<file path="src/rtl/menu_select.sv">
// Menu cursor controller: synchronises raw buttons, moves a cursor with
// press-and-hold auto-repeat, and latches the confirmed item on select.
module menu_select #(
   parameter int N_ITEMS   = 2,
   parameter int WRAP      = 0,
   parameter int RPT_DELAY = 30,
   parameter int RPT_RATE  = 8,
   parameter int IW        = $clog2(N_ITEMS)
) (
   input  logic          clk,
   input  logic          reset,
   input  logic          btn_up,
   input  logic          btn_down,
   input  logic          btn_sel,
   input  logic          tick,
   input  logic [2:0]    state,
   input  logic [2:0]    menu,
   output logic [IW-1:0] item,
   output logic          moved,
   output logic          sel_valid,
   output logic [IW-1:0] sel_item
);

   localparam logic [IW-1:0] LAST  = IW'(N_ITEMS - 1);
   localparam logic [7:0]    DELAY = 8'(RPT_DELAY);
   localparam logic [7:0]    RATE  = 8'(RPT_RATE);

   typedef enum logic [1:0] {
      IDLE = 2'd0,
      HOLD = 2'd1,
      RPT  = 2'd2
   } fsm_t;

   // Button bit order: 0 = up, 1 = down, 2 = select.
   logic [2:0] raw;
   logic [2:0] level;
   logic [2:0] rise;
   logic [1:0] settle_reg;

   assign raw = {btn_sel, btn_down, btn_up};

   // Marks when the synchronisers hold real samples (two clocks after reset),
   // so a button held through reset is not mistaken for released.
   always_ff @(posedge clk or posedge reset) begin
      if (reset) settle_reg <= 2'b00;
      else       settle_reg <= {settle_reg[0], 1'b1};
   end

   genvar gi;
   generate
      for (gi = 0; gi < 3; gi++) begin : g_btn
         logic meta_reg;
         logic sync_reg;
         logic prev_reg;
         logic lock_reg;

         // Two-flop synchroniser, edge-detect history, and a post-reset lock
         // that holds off any action until the button is seen released.
         always_ff @(posedge clk or posedge reset) begin
            if (reset) begin
               meta_reg <= 1'b0;
               sync_reg <= 1'b0;
               prev_reg <= 1'b0;
               lock_reg <= 1'b1;
            end else begin
               meta_reg <= raw[gi];
               sync_reg <= meta_reg;
               prev_reg <= sync_reg;
               lock_reg <= lock_reg & ~(settle_reg[1] & ~sync_reg);
            end
         end

         assign level[gi] = sync_reg;
         assign rise[gi]  = sync_reg & ~prev_reg & ~lock_reg;
      end
   endgenerate

   logic          en;
   logic          up_only;
   logic          dn_only;
   logic          held;
   logic [7:0]    cnt_inc;

   fsm_t          fsm_reg, fsm_next;
   logic          dir_reg, dir_next;      // 1 = down, 0 = up
   logic [7:0]    cnt_reg, cnt_next;
   logic          step_req;
   logic          step_dir;

   logic [IW-1:0] item_reg, item_next, item_stepped;
   logic [IW-1:0] sel_item_reg, sel_item_next;
   logic          moved_reg, moved_next;
   logic          sel_valid_reg, sel_valid_next;
   logic          sel_fire;

   assign en       = (state == menu);
   assign up_only  = level[0] & ~level[1];
   assign dn_only  = level[1] & ~level[0];
   assign held     = dir_reg ? dn_only : up_only;
   assign cnt_inc  = cnt_reg + 8'd1;
   assign sel_fire = en & rise[2];

   // Repeat FSM state, held direction and tick counter.
   always_ff @(posedge clk or posedge reset) begin
      if (reset) begin
         fsm_reg <= IDLE;
         dir_reg <= 1'b0;
         cnt_reg <= 8'd0;
      end else begin
         fsm_reg <= fsm_next;
         dir_reg <= dir_next;
         cnt_reg <= cnt_next;
      end
   end

   // Next-state logic: first step on a fresh edge, delayed first repeat, then periodic repeats.
   always_comb begin
      fsm_next = fsm_reg;
      dir_next = dir_reg;
      cnt_next = cnt_reg;
      step_req = 1'b0;
      step_dir = dir_reg;
      if (!en) begin
         fsm_next = IDLE;
         cnt_next = 8'd0;
      end else begin
         case (fsm_reg)
            IDLE: begin
               if (up_only && rise[0]) begin
                  step_req = 1'b1;
                  step_dir = 1'b0;
                  dir_next = 1'b0;
                  cnt_next = 8'd0;
                  fsm_next = HOLD;
               end else if (dn_only && rise[1]) begin
                  step_req = 1'b1;
                  step_dir = 1'b1;
                  dir_next = 1'b1;
                  cnt_next = 8'd0;
                  fsm_next = HOLD;
               end
            end
            HOLD: begin
               if (!held) begin
                  fsm_next = IDLE;
                  cnt_next = 8'd0;
               end else if (tick) begin
                  if (cnt_inc == DELAY) begin
                     step_req = 1'b1;
                     cnt_next = 8'd0;
                     fsm_next = RPT;
                  end else begin
                     cnt_next = cnt_inc;
                  end
               end
            end
            RPT: begin
               if (!held) begin
                  fsm_next = IDLE;
                  cnt_next = 8'd0;
               end else if (tick) begin
                  if (cnt_inc == RATE) begin
                     step_req = 1'b1;
                     cnt_next = 8'd0;
                  end else begin
                     cnt_next = cnt_inc;
                  end
               end
            end
            default: begin
               fsm_next = IDLE;
               cnt_next = 8'd0;
            end
         endcase
      end
   end

   // Candidate cursor value after one step, honouring wrap or saturation at the ends.
   always_comb begin
      item_stepped = item_reg;
      if (step_dir) begin
         if (item_reg == LAST) item_stepped = (WRAP != 0) ? '0 : item_reg;
         else                  item_stepped = item_reg + 1'b1;
      end else begin
         if (item_reg == '0)   item_stepped = (WRAP != 0) ? LAST : item_reg;
         else                  item_stepped = item_reg - 1'b1;
      end
   end

   // Cursor/select update: a select in the same clock swallows any step.
   always_comb begin
      item_next      = item_reg;
      sel_item_next  = sel_item_reg;
      moved_next     = 1'b0;
      sel_valid_next = 1'b0;
      if (sel_fire) begin
         sel_valid_next = 1'b1;
         sel_item_next  = item_reg;
      end else if (step_req) begin
         item_next  = item_stepped;
         moved_next = (item_stepped != item_reg);
      end
   end

   // Output registers; item and sel_item persist while the menu is inactive.
   always_ff @(posedge clk or posedge reset) begin
      if (reset) begin
         item_reg      <= '0;
         sel_item_reg  <= '0;
         moved_reg     <= 1'b0;
         sel_valid_reg <= 1'b0;
      end else begin
         item_reg      <= item_next;
         sel_item_reg  <= sel_item_next;
         moved_reg     <= moved_next;
         sel_valid_reg <= sel_valid_next;
      end
   end

   assign item      = item_reg;
   assign sel_item  = sel_item_reg;
   assign moved     = moved_reg;
   assign sel_valid = sel_valid_reg;

endmodule

</file>
<file path="config.mk">
export PLATFORM = ihp-sg13g2
export DESIGN_NAME = menu_select
export DESIGN_NICKNAME = d
export VERILOG_FILES = /design/src/rtl/menu_select.sv
export SDC_FILE = /design/constraint.sdc
export NUM_CORES = 1
export LEC_CHECK = 0
export BUFFER_PORTS_ARGS = -buffer_cell sg13g2_buf_2
export CAP_MARGIN = 0
export CORE_MARGIN = 17
export CORE_UTILIZATION = 45
export DETAILED_ROUTE_END_ITERATION = 12
export GPL_TIMING_DRIVEN = 0
export PLACE_DENSITY = 0.66
export SKIP_LAST_GASP = 1
export SYNTH_ARGS = -nofsm -noshare
export SYNTH_HDL_FRONTEND = slang
export SYNTH_SLANG_ARGS = --single-unit
export TNS_END_PERCENT = 5
</file>
<file path="constraint.sdc">
create_clock -name clk -period 2.01 [get_ports clk]
set_input_delay 0.201 -clock clk [delete_from_list [all_inputs] [get_ports clk]]
set_output_delay 0.201 -clock clk [all_outputs]
set_load 0.01 [all_outputs]
</file>
==> results of run 1 <==
-- final timing paths --
kind                                endpoint  slack, ns  cells past startpoint
min                        g_btn[1].meta_reg       0.07                      1
max in group asynchronous              moved       1.27                      4
max                                     item       0.60                      6
min reg2reg                g_btn[2].sync_reg       0.19                      0
min in group asynchronous         fsm_reg[0]       0.23                      2
max reg2reg                             item       0.60                      6
-- power breakdown --
| part | switching [mW] | internal (mW) | total, mW |
|---|---|---|---|
| combinational | 0.0534 | 0.0495 | 0.103 |
| sequential | 0.0161 | 0.812 | 0.828 |
| clock | 0.136 | 0.168 | 0.303 |
-- critical path, cell delays in order, from the launching register on --
cell and delay, ns:
dfrbpq_1 0.24, nand2b_1 0.08, o21ai_1 0.25, nand3_1 0.31
nor3_2 0.16, o21ai_1 0.11, mux2_1 0.15
-- routing by layer --
| metal | track usage | wire length, microns | vias to the layer above |
|---|---|---|---|
| Metal2 | 0.118 | 1920 | 496 |
| Metal3 | 0.0778 | 1780 | 10 |
| Metal4 | 0 | 37 | 0 |
| Metal5 | 0 | 0 | - |
| Metal1 | - | - | 571 |
-- through the flow --
step / instance area [sq um] / hold slack [ns] / total power [mW]
final: 2850 / 0.0717 / 1.23
after global routing: 2850 / 0.0537 / 1.28
after CTS: 2850 / 0.0646 / 1.24
after detailed placement: 2700 / 0.187 / 0.939
after global placement: 2660 / 0.184 / 0.935
after floorplan: 2520 / 0.184 / 0.898
-- Yosys cell counts (2+ instances only) --
cell type	count
xor2_1	6
o21ai_1	12
nor4_1	2
nor3_1	6
dfrbpq_1	29
a21o_1	3
inv_1	6
and2_1	6
mux2_1	4
nand4_1	5
nand2_1	7
nor2_1	14
nand2b_1	6
nor2b_1	4
nand3b_1	3
nand3_1	6
a21oi_1	5
a22oi_1	3
buf_4	2
-- logic make-up after synthesis --
logic type	share of synthesized area
AO/OA/AOI/OAI	0.0949
flip-flops	0.563
XOR/XNOR	0.0403
multiplexers	0.0288
other	0.00288
buffers and inverters	0.0338
AND/OR/NAND/NOR	0.237
-- final cells by class --
| class | count | area [sq um] | area share |
|---|---|---|---|
| timing repair buffer | 21 | 180 | 0.0630 |
| sequential | 29 | 1420 | 0.498 |
| buffer | 3 | 52.6 | 0.0185 |
| clock inverter | 3 | 16.3 | 0.00573 |
| tie | 1 | 7.26 | 0.00255 |
| multi-input combinational | 100 | 1010 | 0.355 |
| inverter | 6 | 32.7 | 0.0115 |
| clock buffer | 9 | 131 | 0.0458 |
==> results.json, run 1 <==
{
  "setup_viol": 0,
  "stdcell_count": 172,
  "avgSynthCellArea_sq_um": 18.2,
  "worstSetupPathType": "reg -> reg",
  "final_cell_mix": "dfrbpq_1 (29), buf_2 (15), nor2_1 (14)",
  "yosys_warnings": 1,
  "syn_area_sq_mm": 0.00252,
  "max_freq_mhz": 708,
  "grt_antenna_before_repair": 0,
  "grt_pass1_vias": 1088,
  "crit_arrival_ns": 1.51,
  "slew_headroom": 0.888,
  "port_buffers": 15,
  "vias": 1077,
  "final_nets": 183,
  "synth_top_area_share": 0.563,
  "netlist_top_cells_area": "dfrbpq_1 (56%), o21ai_1 (4.3%), nor2_1 (4.0%)",
  "startpoint_type": "flip-flop",
  "largest_register_ffs": 8,
  "synth.distinct_cells": 29,
  "drv_cap": 0,
  "h-tree-depth": 3,
  "vdd_drop_max_mv": 3.67,
  "wl_mm": 3.74,
  "dp_slack_ns": 0.648,
  "grt_max_degree": 9,
  "die_height_microns": 109,
  "ys_ff_latch": 29,
  "timing.final.crit_share": 0.703,
  "viasPerCell": 6.26,
  "p_per_area_mw_per_mm2": 433,
  "cts_hold_buf": 0,
  "io_pins": 16,
  "hold_path.class": "in -> reg",
  "drtAntennaViolNets": 0,
  "drc": 0,
  "skew_ns": 0.00747,
  "ys_seq_area_frac": 0.563,
  "core_sq_mm": 0.00534,
  "syn_to_final_growth_pct": 12.9,
  "rr_startpoint": "g_btn[0].sync_reg",
  "drv_fanout": 0,
  "drt_iter0_markers": 74,
  "dieWidth_microns": 109,
  "routedWlPerCell_microns": 21.8,
  "ys.flop_type": "dfrbpq_1",
  "utilization": 0.533,
  "cts_max_path_buffers": 2,
  "dieArea_sq_mm": 0.0119,
  "numCtsBuffers": 9,
  "grt_use_total": 0.0476,
  "drtPass1Iterations": 4,
  "layout-drive-gt1-share": 0.180,
  "placed_cells": 160,
  "rows": 19,
  "cts_sinks": 29,
  "n_fill_cell": 302,
  "max_slew.worst_pin.slew_ns": 0.280,
  "gr-total-overflow": 0,
  "crit_path_start": "g_btn[0].sync_reg",
  "cts_tree": "built",
  "synth_top_area_cell": "dfrbpq_1",
  "final_common_cell": "dfrbpq_1",
  "final_hold_viol_count": 0,
  "gp_congestion": 0.487,
  "tap_cells": 0,
  "synth_nets": 151,
  "cp_max_fo": 7,
  "hp-start": "btn_down",
  "crit_path_end_kind": "flip-flop",
  "initial_core_util": 0.472,
  "insertedDiodeCount": 0,
  "setup_tns_ns": 0,
  "cp.required_ns": 2.11,
  "synthCells": 139,
  "finalMaxSlewViolations": 0,
  "path_clk_slew_ns": 0.04,
  "dpl.hpwl_mm": 2.76,
  "grt_pass1_wl_mm": 6.24,
  "p_leak_nw": 169,
  "status": "complete, no violations",
  "cts_setup_buffers": 0,
  "cts_resized": 0,
  "root_buffer": "buf_4",
  "period_needed_ns": 1.41,
  "worstSkewPairLatency_ns": 0.22,
  "fin_ws_ns": 0.597,
  "rsz0062_at_grt": "no"
}
Note: power is estimated with default switching activity, not from simulation.
==> inputs of run 2 (changes only) <==
Settings changed: ABC_AREA set to 1.
Clock period 2.01 ns to 1.4 ns, I/O delays scaled along.
==> run 2 against run 1 <==
Compared with the run above: clock power grew 41%; utilization rose by 4.5 points; via count decreased by 5.9%; register-to-register slack lost 0.53 ns; power increased by 44%; critical path type unchanged.
==> results.json, run 2 <==
{
  "status": "complete, no violations",
  "vias": 1013,
  "final_nets": 191,
  "worstSkewPairLatency_ns": 0.21,
  "dp_slack_ns": -0.102,
  "drv_fanout": 0,
  "synth_nets": 148,
  "ys.flop_type": "dfrbpq_1",
  "synth_top_area_cell": "dfrbpq_1",
  "final_cell_mix": "dfrbpq_1 (26), inv_1 (25), nand2_1 (16), buf_2 (16), buf_1 (13)",
  "crit_path_end_kind": "flip-flop",
  "comb_power_share": 0.083,
  "hold_path.class": "reg -> reg",
  "cts_sinks": 29,
  "gp_congestion": 0.456,
  "switchingPower_mw": 0.295,
  "period_needed_ns": 1.33,
  "p_total_mw": 1.78,
  "p_per_area_mw_per_mm2": 633,
  "dpl.hpwl_mm": 2.68,
  "finalMaxSlewViolations": 0,
  "cts_max_path_buffers": 2,
  "synthCells": 136,
  "grt_pass1_wl_mm": 5.94,
  "synthMostInstantiatedCell": "dfrbpq_1",
  "drtAntennaViolNets": 0,
  "final_hold_viol_count": 0,
  "grt_pass1_vias": 1035,
  "numCtsBuffers": 9,
  "ys_ff_latch": 29,
  "synth_common_cells": "dfrbpq_1 (29), inv_1 (22), nand2_1 (21)",
  "n_fill_cell": 253,
  "whs_ns": 0.196,
  "synth.distinct_cells": 21,
  "io_pins": 16,
  "grt_max_degree": 9,
  "cp_max_fo": 4,
  "syn_area_sq_mm": 0.00234,
  "syn_to_final_growth_pct": 20.0,
  "initial_core_util": 0.482,
  "drtPass1Iterations": 4,
  "path_clk_slew_ns": 0.03,
  "grt_use_metal4": 0,
  "slew_headroom": 0.886,
  "setup_viol": 0,
  "utilization": 0.578,
  "vdd_drop_max_mv": 3.53,
  "drc": 0,
  "drt_iter0_markers": 44,
  "root_buffer": "buf_4",
  "startpoint_type": "flip-flop",
  "wl_mm": 3.52,
  "viasPerCell": 5.63,
  "max_slew.worst_pin.slew_ns": 0.285,
  "dieArea_sq_mm": 0.0113,
  "avgSynthCellArea_sq_um": 17.2,
  "use_metal2": 0.128,
  "port_buffers": 15,
  "multiInputGateArea_sq_um": 826,
  "core_sq_mm": 0.00487,
  "insertedDiodeCount": 0,
  "drv_cap": 0,
  "p_seq_frac": 0.676,
  "fin_ws_ns": 0.0666,
  "fin_area_sq_mm": 0.00281,
  "post_dp_cell_area_sq_mm": 0.00251,
  "rows": 18,
  "ys_seq_area_frac": 0.606,
  "power.internal_mw": 1.49,
  "pwr-share-clk": 0.241,
  "cts_tree": "built",
  "synth_top_area_share": 0.606,
  "busiest_layer": "Metal2",
  "dieWidth_microns": 106,
  "h-tree-depth": 3,
  "globalRoutemetal3Util": 0.0745,
  "rsz0062_at_grt": "yes",
  "seq_area_sq_mm": 0.00143,
  "netlist_top_cells_area": "dfrbpq_1 (61%), nand2_1 (6.5%), inv_1 (5.1%)",
  "die_height_microns": 106,
  "crit_arrival_ns": 1.42,
  "layout-drive-gt1-share": 0.211,
  "yosys_warnings": 1,
  "routedWlPerCell_microns": 19.6,
  "gr-total-overflow": 0,
  "grt_antenna_before_repair": 0,
  "max_freq_mhz": 750,
  "timing.final.crit_share": 0.952,
  "grt_use_total": 0.0489,
  "worstSetupPathType": "reg -> reg",
  "tap_cells": 0,
  "skew_ns": 0.00275,
  "cp.required_ns": 1.48,
  "largest_register_ffs": 8,
  "power_switching_share": 0.165,
  "final_common_cell": "dfrbpq_1",
  "p_leak_nw": 143
}
[run 2: cell count changes after synthesis, moves of 3 or more]
cell,before,now
xnor2_1,1,7
mux2_1,4,1
nand2b_1,6,1
nor3_1,6,2
and2_1,6,2
nor4_1,2,5
nor2_1,14,11
nand2_1,7,21
inv_1,6,22
a21o_1,3,0
nand3_1,6,9
xor2_1,6,1
nor2b_1,4,0
[run 2: layout make-up]
type,count,area share
timing repair buffer,32,0.103
tie,1,0.00258
clock buffer,9,0.0464
clock inverter,3,0.00580
inverter,22,0.0426
sequential,29,0.507
multi-input combinational,84,0.293
[run 2: power by group through the flow]
stage	combinational (mW)	clock, mW	sequential (mW)
after floorplan	0.0795	0	1.21
after global placement	0.129	0	1.21
after detailed placement	0.137	0	1.21
after CTS	0.140	0.442	1.20
after global routing	0.167	0.477	1.21
final	0.148	0.428	1.20
[run 2: layer usage]
layer   wire [microns]  part of all wire  vias to the layer above
Metal3            1400              0.40                       12
Metal4              56             0.016                        0
Metal2            2060              0.59                      446
Metal1               -                 -                      555
Metal5               0                 0                        -
[run 2: logic make-up after synthesis]
| group | Yosys count | share of synthesized area |
|---|---|---|
| compound gates | 16 | 0.0650 |
| xor+xnor | 8 | 0.0495 |
| buf+inv | 22 | 0.0511 |
| flops | 29 | 0.606 |
| mux | 1 | 0.00774 |
| other cells | 1 | 0.00310 |
| simple gates | 59 | 0.217 |
[run 2: worst max-delay path, cell delays in order (launching register included)]
cell	delay, ns
dfrbpq_2	0.20
nand3_1	0.12
nor3_2	0.16
nand3_1	0.17
nand2_2	0.08
nand4_1	0.17
a21oi_2	0.13
buf_1	0.10
nand2_1	0.05
o21ai_1	0.04
[run 2: metrics by stage]
stage                     instances  TNS [ns]
final                           180         0
after global routing            180    -0.391
after CTS                       170         0
after detailed placement        155    -0.171
after global placement          151         0
after floorplan                 136         0
[run 2: final timing paths]
path | cells past startpoint | end | from | slack [ns]
worst max register to register | 9 | fsm_reg[0] | cnt_reg[1] | 0.07
worst min register to register | 0 | settle_reg[1] | settle_reg[0] | 0.20
worst max-delay path | 9 | fsm_reg[0] | cnt_reg[1] | 0.07
min in group asynchronous | 3 | g_btn[2].lock_reg | reset | 0.36
worst min-delay path | 0 | settle_reg[1] | settle_reg[0] | 0.20
max in group asynchronous | 5 | dir_reg | reset | 0.51
[run 2: what timing repair did]
action,4_1_cts,5_1_grt
endpoints found under the hold margin,0,3
setup endpoints to repair,4,11
resized for setup,0,9
setup buffers,3,7
pin swaps,2,7
hold buffers,0,3
